### config.mk
export PLATFORM = ihp-sg13g2
export DESIGN_NAME = clk_div_monitor
export DESIGN_NICKNAME = d
export VERILOG_FILES = /design/src/rtl/clk_mon_pkg.sv /design/src/rtl/sync_edge_det.sv /design/src/rtl/clk_div_monitor.sv
export SDC_FILE = /design/constraint.sdc
export NUM_CORES = 1
export LEC_CHECK = 0
export BUFFER_PORTS_ARGS = -buffer_cell sg13g2_buf_2
export CAP_MARGIN = 30
export CORE_UTILIZATION = 30
export CTS_BUF_LIST = sg13g2_buf_8
export CTS_CLUSTER_SIZE = 6
export DETAILED_ROUTE_END_ITERATION = 12
export PLACE_DENSITY_LB_ADDON = 0.05
export SLEW_MARGIN = 30
export SYNTH_ARGS = -nofsm -noshare
export SYNTH_HDL_FRONTEND = slang
export SYNTH_SLANG_ARGS = --single-unit
export TNS_END_PERCENT = 1
### constraint.sdc
create_clock -name sys_clk -period 3.65 [get_ports sys_clk]
set_input_delay 0.1825 -clock sys_clk [delete_from_list [all_inputs] [get_ports sys_clk]]
set_output_delay 0.1825 -clock sys_clk [all_outputs]
set_load 0.05 [all_outputs]
### src/rtl/clk_mon_pkg.sv
// Shared FSM encoding and default window constants for divided-clock frequency monitors.
// Defaults describe a 16-interval window around the nominal 5.5 divider ratio (88 +/- 2).
package clk_mon_pkg;

   typedef enum logic [1:0] {
      ST_IDLE = 2'd0,
      ST_ARM  = 2'd1,
      ST_MEAS = 2'd2,
      ST_DONE = 2'd3
   } state_e;

   localparam int DEF_EDGES   = 16;
   localparam int DEF_CNT_W   = 12;
   localparam int DEF_EXP_MIN = 86;
   localparam int DEF_EXP_MAX = 90;
   localparam int DEF_TIMEOUT = 32;

endpackage

### src/rtl/sync_edge_det.sv
// Two-flop synchroniser plus a delay flop; rise pulses for one clk cycle per din rising edge.
// Latency: 2-3 clk cycles from din edge to rise; no backpressure, din is sampled every cycle.
module sync_edge_det (
   input  logic clk,
   input  logic rst_n,
   input  logic din,
   output logic rise
);

   logic s1_q, s2_q, s3_q;
   logic s1_d, s2_d, s3_d;

   always_comb begin
      s1_d = din;
      s2_d = s1_q;
      s3_d = s2_q;
   end

   always_ff @(posedge clk or negedge rst_n) begin
      if (!rst_n) begin
         s1_q <= 1'b0;
         s2_q <= 1'b0;
         s3_q <= 1'b0;
      end else begin
         s1_q <= s1_d;
         s2_q <= s2_d;
         s3_q <= s3_d;
      end
   end

   assign rise = s2_q & ~s3_q;

endmodule

### src/rtl/clk_div_monitor.sv
// Measures sys_clk cycles across EDGES divided-clock periods, checks the window, flags loss of clock.
// Result appears one cycle after the terminating rise; no backpressure, meas_valid is a bare pulse.
module clk_div_monitor
   import clk_mon_pkg::*;
#(
   parameter int EDGES   = DEF_EDGES,
   parameter int CNT_W   = DEF_CNT_W,
   parameter int EXP_MIN = DEF_EXP_MIN,
   parameter int EXP_MAX = DEF_EXP_MAX,
   parameter int TIMEOUT = DEF_TIMEOUT
) (
   input  logic             sys_clk,
   input  logic             sys_rst_n,
   input  logic             clk_in,
   input  logic             enable,
   input  logic             clr_err,
   output logic [CNT_W-1:0] meas_cnt,
   output logic             meas_valid,
   output logic             freq_ok,
   output logic             freq_err,
   output logic             clk_lost
);

   localparam int EW = $clog2(EDGES + 1);
   localparam int GW = $clog2(TIMEOUT + 1);
   localparam logic [CNT_W-1:0] CNT_ONE   = CNT_W'(1);
   localparam logic [CNT_W-1:0] CNT_MAX   = '1;
   localparam logic [CNT_W-1:0] WIN_LO    = CNT_W'(EXP_MIN);
   localparam logic [CNT_W-1:0] WIN_HI    = CNT_W'(EXP_MAX);
   localparam logic [EW-1:0]    EDGE_ONE  = EW'(1);
   localparam logic [EW-1:0]    EDGE_PRE  = EW'(EDGES - 1);
   localparam logic [GW-1:0]    GAP_ONE   = GW'(1);
   localparam logic [GW-1:0]    GAP_LIMIT = GW'(TIMEOUT);
   localparam logic [GW-1:0]    GAP_PRE   = GW'(TIMEOUT - 1);

   state_e           state_q, state_d;
   logic [CNT_W-1:0] cyc_q, cyc_d;
   logic [EW-1:0]    edge_q, edge_d;
   logic [GW-1:0]    gap_q, gap_d;
   logic [CNT_W-1:0] meas_cnt_q, meas_cnt_d;
   logic             meas_valid_q, meas_valid_d;
   logic             freq_ok_q, freq_ok_d;
   logic             freq_err_q, freq_err_d;
   logic             clk_lost_q, clk_lost_d;
   logic             rise;
   logic             timeout;
   logic             in_win;

   sync_edge_det u_sync (
      .clk   (sys_clk),
      .rst_n (sys_rst_n),
      .din   (clk_in),
      .rise  (rise)
   );

   // A saturated count is always above WIN_HI, so it lands out of range.
   assign in_win = (cyc_q >= WIN_LO) && (cyc_q <= WIN_HI);

   always_comb begin
      state_d      = state_q;
      cyc_d        = cyc_q;
      edge_d       = edge_q;
      gap_d        = gap_q;
      meas_cnt_d   = meas_cnt_q;
      meas_valid_d = 1'b0;
      freq_ok_d    = freq_ok_q;
      freq_err_d   = freq_err_q & ~clr_err;
      clk_lost_d   = clk_lost_q & ~clr_err;
      timeout      = 1'b0;

      if (state_q == ST_IDLE || rise) begin
         gap_d = '0;
      end else if (gap_q != GAP_LIMIT) begin
         gap_d   = gap_q + GAP_ONE;
         timeout = (gap_q == GAP_PRE);
      end

      case (state_q)
         ST_IDLE: if (enable) state_d = ST_ARM;
         ST_ARM: begin
            if (!enable) begin
               state_d = ST_IDLE;
            end else if (rise) begin
               cyc_d   = CNT_ONE;
               edge_d  = '0;
               state_d = ST_MEAS;
            end
         end
         ST_MEAS: begin
            if (!enable) begin
               state_d = ST_IDLE;
            end else if (timeout) begin
               state_d = ST_ARM;
            end else if (rise && edge_q == EDGE_PRE) begin
               // Terminating edge: cycle count is frozen and published as the DONE cycle begins.
               edge_d       = edge_q + EDGE_ONE;
               state_d      = ST_DONE;
               meas_cnt_d   = cyc_q;
               meas_valid_d = 1'b1;
               freq_ok_d    = in_win;
               if (!in_win) freq_err_d = 1'b1;
            end else begin
               if (rise) edge_d = edge_q + EDGE_ONE;
               if (cyc_q != CNT_MAX) cyc_d = cyc_q + CNT_ONE;
            end
         end
         default: state_d = enable ? ST_ARM : ST_IDLE;
      endcase

      if (timeout) begin
         clk_lost_d = 1'b1;
         freq_ok_d  = 1'b0;
      end
   end

   always_ff @(posedge sys_clk or negedge sys_rst_n) begin
      if (!sys_rst_n) begin
         state_q      <= ST_IDLE;
         cyc_q        <= '0;
         edge_q       <= '0;
         gap_q        <= '0;
         meas_cnt_q   <= '0;
         meas_valid_q <= 1'b0;
         freq_ok_q    <= 1'b0;
         freq_err_q   <= 1'b0;
         clk_lost_q   <= 1'b0;
      end else begin
         state_q      <= state_d;
         cyc_q        <= cyc_d;
         edge_q       <= edge_d;
         gap_q        <= gap_d;
         meas_cnt_q   <= meas_cnt_d;
         meas_valid_q <= meas_valid_d;
         freq_ok_q    <= freq_ok_d;
         freq_err_q   <= freq_err_d;
         clk_lost_q   <= clk_lost_d;
      end
   end

   assign meas_cnt   = meas_cnt_q;
   assign meas_valid = meas_valid_q;
   assign freq_ok    = freq_ok_q;
   assign freq_err   = freq_err_q;
   assign clk_lost   = clk_lost_q;

endmodule

* Word level (Yosys, flattened, before mapping)
Cells that the tools add are included.
Storage, ports and cells: flip-flop bits (word level) 44, bits in latches 0, bits in writable memories 0, ROM bits 0, bits of input ports 5, word-level logic and storage cells 93, memories kept 0
Operators by class: add/sub/neg operators 3, multiply operators 0, divide/modulo/power cells 0, $lt $le $gt $ge 2, equality and inequality tests 16, shift-type cells 0, muxes and demuxes 40, bitwise operators 6, reductions and logical operators 14
Operators by type and width (number):
- $mux 12 | 6
- $mux 5 | 6
- $pmux 12 s2 | 1
- $mux 1 | 17
- $ne 2x2->1 const B | 7
- $add 12x1->12 const B | 1
- $ge 12x7->1 const B | 1
- $le 12x7->1 const B | 1
- $mux 2 | 6
- $mux 6 | 2
- $ne 12x12->1 const B | 1
- $pmux 5 s2 | 1
- $reduce_bool 2->1 | 5
- $reduce_and 7->1 | 1
- $add 6x1->6 const B | 1
- $eq 6x5->1 const B | 1
- $ne 3x3->1 const B | 2
- $ne 6x6->1 const B | 1
- $pmux 2 s3 | 1
- $reduce_and 3->1 | 2
- $reduce_and 6->1 | 1
- $add 5x1->5 const B | 1
- $eq 5x4->1 const B | 1
- $ne 4x4->1 const B | 1
- 8 further kinds | 13

* Longest topological paths before layout
Gate-level depths: netlist of run 1.
depth in word-level cells 7, mapped depth 8, mapped depth without buffers 5

* Hierarchy
Synthesis of run 1 repeated with hierarchy kept, for this count alone.
Unflattened totals: cells, all modules 211, area total of the unflattened synthesis 3911.5 um^2
By module, submodules not included:
- clk_div_monitor | times used 1, cells each 207, area an instance 3751.8 um^2, seq. area each 2008.5 um^2
- sync_edge_det | times used 1, cells each 4, area an instance 159.7 um^2, seq. area each 147.0 um^2

* Worst setup path before layout of run 1
No wires, ideal clock.
path type register to register, from reg edge_q[0], to reg meas_cnt_q[10] (netlist: meas_cnt[10]), data arrival time 1.113 ns, data required time 3.527 ns, slack 2.414 ns, stages on the path, launching flop included 5, cell sequence dfrbpq_1 -> nand4_1 -> nor4_2 -> buf_8 -> mux2_1
Between the ends: word-level cells in the longest chain between the ends 3
Ends and longest elaborated chain:
- start, declared | RTL line clk_div_monitor.sv:38 | logic [EW-1:0] edge_q, edge_d;
- start signal, assigned | RTL line clk_div_monitor.sv:130 | edge_q <= edge_d;
- $eq 5x4->1 | RTL line clk_div_monitor.sv:94 | end else if (rise && edge_q == EDGE_PRE) begin
- $logic_and 1x1->1 | RTL line clk_div_monitor.sv:94
- $reduce_and 4->1 (no source line)
- end signal, assigned | RTL line clk_div_monitor.sv:132 | meas_cnt_q <= meas_cnt_d;
- end, declared | RTL line clk_div_monitor.sv:40 | logic [CNT_W-1:0] meas_cnt_q, meas_cnt_d;
No other way between the ends. A chain may end at the register's enable or synchronous reset.

* Worst setup path in the final report of run 1
from reg cyc_q[0], to reg cyc_q[6]
Between the ends: word-level cells in the longest chain between the ends 6
Ends and longest elaborated chain:
- start, declared | RTL line clk_div_monitor.sv:37 | logic [CNT_W-1:0] cyc_q, cyc_d;
- start signal, assigned | RTL line clk_div_monitor.sv:129 | cyc_q <= cyc_d;
- $add 12x1->12 | RTL line clk_div_monitor.sv:104 | if (cyc_q != CNT_MAX) cyc_d = cyc_q + CNT_ONE;
- $mux 12 | RTL line clk_div_monitor.sv:104
- $mux 12 | RTL line clk_div_monitor.sv:94
- $mux 12 | RTL line clk_div_monitor.sv:92 | end else if (timeout) begin
- $mux 12 | RTL line clk_div_monitor.sv:90 | if (!enable) begin
- $pmux 12 s2 | RTL line clk_div_monitor.sv:78 | case (state_q)
Parallel ways exist; a longest one is shown, timed or not. The select of a mux whose other input is x is not followed.

==> results of run 1 <==
[where the power goes]
| group | total (mW) | internal (mW) | switching (mW) |
|---|---|---|---|
| clock network | 0.310 | 0.184 | 0.125 |
| logic | 0.0883 | 0.0357 | 0.0526 |
| registers | 0.765 | 0.719 | 0.0453 |
| total | 1.16 | 0.939 | 0.223 |
[cell type report]
class,instances,area [µm²],share of cell area
Clock buffer,9,212,0.0487
Sequential cell,44,2160,0.495
Multi-Input combinational cell,145,1560,0.358
Timing Repair Buffer,33,276,0.0633
Clock inverter,4,21.8,0.00500
Inverter,24,131,0.0300
[layout by cell type (no fill, tap or decap), types with 9 or more instances in the layout]
cell and n:
inv_1 28, nor2_1 17, o21ai_1 21, buf_8 9, a22oi_1 13, buf_2 20
nand3_1 11, nor3_1 10, buf_1 13, dfrbpq_1 44
[flip-flops by register name, indices dropped and copies added, names as in the netlist]
register     flops
meas_cnt        12
freq_err         1
u_sync.s2_q      1
gap_q            6
clk_lost         1
u_sync.s3_q      1
edge_q           5
meas_valid       1
state_q          2
u_sync.s1_q      1
cyc_q           12
freq_ok          1
[worst min-delay path by stage]
stage	from	end	slack (ns)	cells past startpoint
finish	clk_in	u_sync.s1_q	0.1	1
global route	clk_in	u_sync.s1_q	0.07	1
detailed placement	u_sync.s1_q	u_sync.s2_q	0.19	0
global placement	u_sync.s1_q	u_sync.s2_q	0.18	0
CTS	clk_in	u_sync.s1_q	0.09	1
floorplan	u_sync.s1_q	u_sync.s2_q	0.18	0
[cells by family (layout without fill, tap and decap cells)]
group,Yosys count,count (layout),share of synthesized area
AOI/OAI and AO/OA,49,49,0.127
buffers and inverters,33,70,0.0597
and+or+nand+nor,78,78,0.188
xor gates and xnor gates,5,5,0.0184
DFF,44,44,0.545
muxes,13,13,0.0620
[metrics by stage]
| stage | total power, mW | instance area, µm² |
|---|---|---|
| global route | 1.21 | 4360 |
| floorplan | 0.829 | 3950 |
| CTS | 1.17 | 4360 |
| detailed placement | 0.861 | 4120 |
| finish | 1.16 | 4360 |
| global placement | 0.863 | 4120 |
[metal layers]
| metal | track usage | vias to the layer above | wire (µm) | part of all wire |
|---|---|---|---|---|
| Metal1 | - | 888 | - | - |
| Metal2 | 0.101 | 717 | 3350 | 0.51 |
| Metal3 | 0.0742 | 13 | 3200 | 0.48 |
| Metal4 | 0 | 0 | 77 | 0.012 |
| Metal5 | 0 | - | 0 | 0 |
==> impl_metrics.ini, run 1 <==
[timing]
relSlewSlack = 0.815
fin_ws_ns = 1.89
tightest_slew_ns = 0.463
fin_hold_ws_ns = 0.0969
fin_crit_sh = 0.483
drv_fanout = 0
period_needed_ns = 1.76
setup_viol = 0
hold_viol = 0
fmax_ghz = 0.567
clock-skew-final_ns = 0.00497
final.setup.tns_ns = 0
slew_violations = 0
rsz0062_at_grt = no

[routing]
drtAntennaViolNets = 0
drtIter0Drc = 67
vias_per_cell = 6.25
wl_um = 6630
drt-pass1-iter-count = 4
post-route-drc-count = 0
via_count = 1618
drt-wirelength-per-cell_um = 25.6

[final_layout]
stdcell_count = 259
drive_gt1_frac = 0.162
nets = 262
antenna_cells = 0
syn_to_final_growth_pct = 10.2
fillCellCount = 853
utilization = 0.336

[global_routing]
grt_overflow_total = 0
antenna_found_initial = 0
grt_pass1_wl_um = 10600
grt_start_max_net_pins = 9
grt_usage = 0.0431
grt_pass1_vias = 1705

[critical_path]
cp_max_fo = 8
reg2reg_depth = 6
regToRegStartpoint = cyc_q[0]
path_cells = nand4_1 > nor4_2 > a221oi_1 > buf_1 > and4_1 > or3_1
worstSetupEndpoint = cyc_q[6]
worstReg2RegEnd = cyc_q[6]
max_stage_delay_ns = 0.44
worst-setup-path-type = reg -> reg
reg2reg_slack_ns = 1.89
critPathLaunchType = register
critPathCaptureType = register
crit_path_start = cyc_q[0]
crit_path_top_delay_cell = nand4_1
crit_buf_inv = 1
crit_family = simple AND/OR/NAND/NOR gates
arrival_ns = 1.82
required_ns = 3.71
cp_num_cells = 6

[clocking]
cts_tree = built
numCtsBuffers = 9
clock_sink_count = 44
cts_setup_buffers = 0
htreeDepth = 3
cts_resized = 0
cts_buffer_depth = 2
insertion_delay_ns = 0.18
clkSlewWorstSetupHoldPaths_ns = 0.03
cts_root_buffer = buf_8
cts_hold_buf = 0

[floorplan]
start_util = 0.305
fp.dieArea_um2 = 22400
die_h_um = 150
die_w_um = 150
pin_count = 21
row_count = 30
coreArea_um2 = 13000
tap_cells = 0

[pwr]
powerDensity_nw_per_um2 = 267
ir_drop_uv = 1970
p_leak_nw = 554

[synthesis]
yosys.area.top_type = dfrbpq_1
synth_nets = 227
avgSynthCellArea_um2 = 17.8
netlist_area_um2 = 3950
yosysMostFrequentCell = dfrbpq_1
yosysSeqAreaShare = 0.545
syn_inst = 222
synthDistinctLibCells = 31
yosysWarnings = 1
ys_top_cells_by_area = dfrbpq_1 (55%), o21ai_1 (4.8%), mux2_1 (3.7%)
synth_common_cells = dfrbpq_1 (44), inv_1 (24), o21ai_1 (21)
synth_top_area_share = 0.545
synth_ff_type = dfrbpq_1
synth_seq_cells = 44

[placement]
dp_hpwl_um = 4890
dp_cells = 246
gp_congestion = 0.466
io_buffers = 20
dpl_worst_slack_ns = 1.90

[run]
maxCapViolCount = 0

[min_path]
hold_path_class = in -> reg

[outcome]
outcome = completed
Note: power is estimated with default switching activity, not from simulation.
==> run 2, diff against run 1 <==
==> constraint.sdc (replaced) <==
create_clock -name sys_clk -period 1.6 [get_ports sys_clk]
set_input_delay 0.08 -clock sys_clk [delete_from_list [all_inputs] [get_ports sys_clk]]
set_output_delay 0.08 -clock sys_clk [all_outputs]
set_load 0.05 [all_outputs]
==> run 2 against run 1 <==
Against the previous run: cell count grew 3.9%; setup slack lost 1.7 ns; clock power grew 130%; largest power group unchanged.
==> impl_metrics.ini, run 2 (synthesis gave the netlist of run 1 again) <==
[pwr]
ir_drop_uv = 5990
p_leak_nw = 546
powerDensity_nw_per_um2 = 602

[critical_path]
reg2reg_slack_ns = 0.19
required_ns = 1.64
cp_max_fo = 7
arrival_ns = 1.45
max_stage_delay_ns = 0.28
worst-setup-path-type = reg -> reg
regToRegStartpoint = u_sync.s2_q
reg2reg_depth = 6
path_cells = nor2b_2 > nor3_1 > a221oi_1 > buf_1 > nand4_1 > a22oi_1
critPathLaunchType = register
crit_path_top_delay_cell = a221oi_1
critPathCaptureType = register
worstReg2RegEnd = cyc_q[10]

[final_layout]
syn_to_final_growth_pct = 12.4
layout_commonest_cell = dfrbpq_1
drive_gt1_frac = 0.167
antenna_cells = 0
nets = 272
stdcell_count = 269
final_cell_mix = dfrbpq_1 (44), inv_1 (28), buf_2 (23)

[routing]
wl_um = 6840
vias_per_cell = 6.36
drtIter0Drc = 65
via_count = 1711
drtAntennaViolNets = 0
drt-wirelength-per-cell_um = 25.4
drt-pass1-iter-count = 4
post-route-drc-count = 0

[timing]
fin_ws_ns = 0.191
clock-skew-final_ns = 0.00466
drv_fanout = 0
relSlewSlack = 0.886
hold_viol = 0
rsz0062_at_grt = no
final.setup.tns_ns = 0
tightest_slew_ns = 0.287
fmax_ghz = 0.710
fin_crit_sh = 0.881
period_needed_ns = 1.41
setup_viol = 0
slew_violations = 0

[global_routing]
grt_start_max_net_pins = 9
antenna_found_initial = 0
grt_overflow_total = 0
grt_usage = 0.0459
grt_pass1_vias = 1841
grt_pass1_wl_um = 11300

[placement]
dp_hpwl_um = 5140
dpl_worst_slack_ns = 0.195
io_buffers = 20
dp_cells = 255
gp_congestion = 0.466

[clocking]
cts_root_buffer = buf_8
cts_setup_buffers = 0
cts_tree = built
htreeDepth = 3
clkSlewWorstSetupHoldPaths_ns = 0.03
insertion_delay_ns = 0.17
numCtsBuffers = 9
cts_buffer_depth = 2
cts_resized = 0
cts_hold_buf = 1
clock_sink_count = 44

[floorplan]
die_w_um = 150
row_count = 30
start_util = 0.305
coreArea_um2 = 13000
fp.dieArea_um2 = 22400
pin_count = 21
tap_cells = 0
die_h_um = 150

[min_path]
hold_start = clr_err
hold_path_class = in -> reg
hold_end = clk_lost
holdPathStages = 2

[outcome]
outcome = completed

[run]
maxCapViolCount = 0
run 2: changes by cell type in the layout (fill, tap and decap cells not counted):
cell,previous run,this run
buf_1,13,19
buf_2,20,23
dlygate4sd3_1,0,1
run 2: power by group:
part | switching, mW | total [mW] | internal [mW]
logic | 0.146 | 0.236 | 0.0900
registers | 0.0817 | 1.72 | 1.64
clock network | 0.296 | 0.717 | 0.421
total | 0.523 | 2.68 | 2.15
run 2: worst max-delay path: cells and delay by family, from the launching register on:
kind                   cells  cell delay (ns)
DFF                        1             0.19
and+or+nand+nor            3             0.49
buffers and inverters      1             0.21
AOI/OAI and AO/OA          2             0.39
run 2: worst max-delay path by stage:
stage / to / depth (start not counted) / startpoint
after floorplan: meas_cnt[10] / 4 / edge_q[0]
after global routing: cyc_q[10] / 6 / u_sync.s2_q
final: cyc_q[10] / 6 / u_sync.s2_q
after CTS: cyc_q[10] / 6 / u_sync.s2_q
after detailed placement: cyc_q[10] / 6 / u_sync.s2_q
after global placement: cyc_q[10] / 6 / u_sync.s2_q
run 2: layout make-up:
cell class / count / area, µm²
Fill cell: 862 / 8510
Sequential cell: 44 / 2160
Multi-Input combinational cell: 145 / 1560
Timing Repair Buffer: 43 / 363
Clock buffer: 9 / 212
Inverter: 24 / 131
Clock inverter: 4 / 21.8
run 2: stage by stage:
step	power, mW	hold WS, ns	utilization	instance area (µm²)
6_report	2.68	0.0540	0.343	4450
2_1_floorplan	1.89	0.112	-	3950
3_5_place_dp	1.97	0.172	0.324	4190
5_1_grt	2.81	0.0397	0.343	4450
4_1_cts	2.70	0.0443	0.343	4450
3_3_place_gp	1.98	0.171	0.324	4190
run 2: metal layers:
layer	global-route usage	vias up	routed length, µm
Metal5	0	-	0
Metal4	0	0	39
Metal3	0.0785	12	3340
Metal2	0.108	784	3460
Metal1	-	915	-
==> run 3, diff against run 2 <==
--- a/config.mk
+++ b/config.mk
@@ -5,6 +5,7 @@
 export SDC_FILE = /design/constraint.sdc
 export NUM_CORES = 1
 export LEC_CHECK = 0
+export ABC_AREA = 1
 export BUFFER_PORTS_ARGS = -buffer_cell sg13g2_buf_2
 export CAP_MARGIN = 30
 export CORE_UTILIZATION = 30
==> run 3 against run 2 <==
Against the previous run: worst hold slack improved by 0.0051 ns; clock power fell by 0.8%; first-iteration DRC count rose by 4.6%; sequential share of layout area fell by 0.21 points; fmax fell by 2.9%; flip-flop and latch count did not move; global-route usage fell by 0.077 points; final area rose by 0.61%; highest routed layer unchanged.
==> impl_metrics.ini, run 3 <==
[clocking]
numCtsBuffers = 9
cts_tree = built
insertion_delay_ns = 0.17
clkSlewWorstSetupHoldPaths_ns = 0.03
cts_root_buffer = buf_8
clock_sink_count = 44
htreeDepth = 3
cts_buffer_depth = 2

[floorplan]
die_w_um = 148
tap_cells = 0
pin_count = 21
die_h_um = 148
fp.dieArea_um2 = 22000
coreArea_um2 = 12400
row_count = 29
start_util = 0.311

[global_routing]
grt_pass1_vias = 1899
grt_usage = 0.0451
antenna_found_initial = 0
grt_overflow_total = 0
grt_start_max_net_pins = 9
grt_pass1_wl_um = 11100

[routing]
dr_wl_metal3_um = 3470
drt-wirelength-per-cell_um = 21.9
drt-pass1-iter-count = 4
via_count = 1681
wl_um = 6560
post-route-drc-count = 0
drtIter0Drc = 68
wl_metal4_um = 14
metal2_length_um = 3070
vias_per_cell = 5.62
drtAntennaViolNets = 0

[synthesis]
synth_top_area_share = 0.560
synth_ff_type = dfrbpq_1
synth_common_cells = dfrbpq_1 (44), nor2_1 (35), inv_1 (30)
netlist_area_um2 = 3850
synth_nets = 243
synthDistinctLibCells = 24
yosysSeqAreaShare = 0.560
syn_inst = 238
ys_top_cells_by_area = dfrbpq_1 (56%), nor2_1 (6.6%), nand2_2 (6.5%)
synth_seq_cells = 44
yosysMostFrequentCell = dfrbpq_1
avgSynthCellArea_um2 = 16.2
yosys.area.top_type = dfrbpq_1
yosysWarnings = 1

[pwr]
p_leak_nw = 508
power_frac_seq = 0.607
intPower_mw = 2.24
switching_share = 0.215
ir_drop_uv = 4210
switchingPower_uw = 615
clock_power_share = 0.249
powerDensity_nw_per_um2 = 639
p_total_mw = 2.86
pwr-share-comb = 0.144

[outcome]
outcome = completed

[critical_path]
max_stage_delay_ns = 0.22
crit_path_top_delay_cell = dfrbpq_1
cpMostUsedCell = nand2_1
crit_buf_inv = 3
arrival_ns = 1.51
critPathLaunchType = register
worst-setup-path-type = reg -> reg
path_cells = inv_2 > nor3_2 > nand4_1 > buf_2 > nor3_2 > nand4_1 > nand2_1 > nand2_2 > nand2_2 > buf_4 > nand2_1 > nand2_1
required_ns = 1.65
critPathCaptureType = register
cp_max_fo = 5
crit_family = simple AND/OR/NAND/NOR gates

[timing]
rsz0062_at_grt = yes
fmax_ghz = 0.689
drv_fanout = 0
period_needed_ns = 1.45
hold_viol = 0
slew_violations = 0
relSlewSlack = 0.896
setup_viol = 0
clock-skew-final_ns = 0.00397
fin_crit_sh = 0.907
tightest_slew_ns = 0.260
final.setup.tns_ns = 0
fin_ws_ns = 0.149

[final_layout]
utilization = 0.362
nets = 302
final_cell_mix = dfrbpq_1 (42), nor2_1 (35), inv_1 (34)
syn_to_final_growth_pct = 16.3
drive_gt1_frac = 0.221
layout_commonest_cell = dfrbpq_1
antenna_cells = 0
design_area_um2 = 4470

[placement]
gp_congestion = 0.455
dp_hpwl_um = 5020
dpl_worst_slack_ns = 0.0744
io_buffers = 20
post_dp_cell_area_um2 = 4190

[min_path]
hold_path_class = in -> reg

[run]
maxCapViolCount = 0
run 3: path summary, 6_finish.rpt:
path                                  start           to  slack (ns)  cells past startpoint
worst max register to register     cyc_q[2]     cyc_q[3]        0.15                     12
min in group asynchronous         sys_rst_n     cyc_q[8]        0.15                      1
worst max-delay path               cyc_q[2]     cyc_q[3]        0.15                     12
worst min register to register  u_sync.s1_q  u_sync.s2_q        0.19                      0
max in group asynchronous         sys_rst_n   state_q[0]        1.02                      3
worst min-delay path                clr_err     clk_lost        0.06                      2
run 3: kinds of logic after synthesis:
kind of cell	after synthesis	synth area share
simple gates	123	0.284
compound gates	29	0.0698
buf+inv	37	0.0618
mux	5	0.0236
flops	44	0.560
run 3: power by group through the flow:
stage               Sequential, mW  Combinational, mW  Clock [mW]
finish                        1.74              0.412       0.711
global route                  1.75              0.475       0.773
floorplan                     1.75              0.289           0
global placement              1.75              0.419           0
CTS                           1.73              0.420       0.730
detailed placement            1.75              0.415           0
run 3: routing by layer:
metal,track usage,vias up,share of wire
Metal5,0,-,0
Metal1,-,924,-
Metal3,0.0844,6,0.53
Metal4,0,0,0.0021
Metal2,0.0970,751,0.47
run 3: through the flow:
step | instances | hold WS, ns
global route | 299 | 0.0553
CTS | 296 | 0.0550
floorplan | 238 | 0.112
detailed placement | 282 | 0.171
finish | 299 | 0.0591
global placement | 282 | 0.171
run 3: cell type report:
class	instances	area, µm²
multi-input combinational	157	1450
timing repair buffer	54	455
fill	816	7890
clock buffer	9	212
sequential	44	2160
clock inverter	4	21.8
inverter	31	171
run 3: repair_timing:
item                                   CTS  global route
setup buffers                            0             3
endpoints found under the hold margin    1             0
setup endpoints to repair                0            11
hold buffers                             1             0
gates resized for setup                  0             3
run 3: worst register-to-register path, stage by stage, from the launching register on:
cell,delay [ns]
dfrbpq_1,0.22
inv_2,0.07
nor3_2,0.12
nand4_1,0.12
buf_2,0.11
nor3_2,0.09
nand4_1,0.15
nand2_1,0.07
nand2_2,0.07
nand2_2,0.08
buf_4,0.13
nand2_1,0.06
nand2_1,0.03
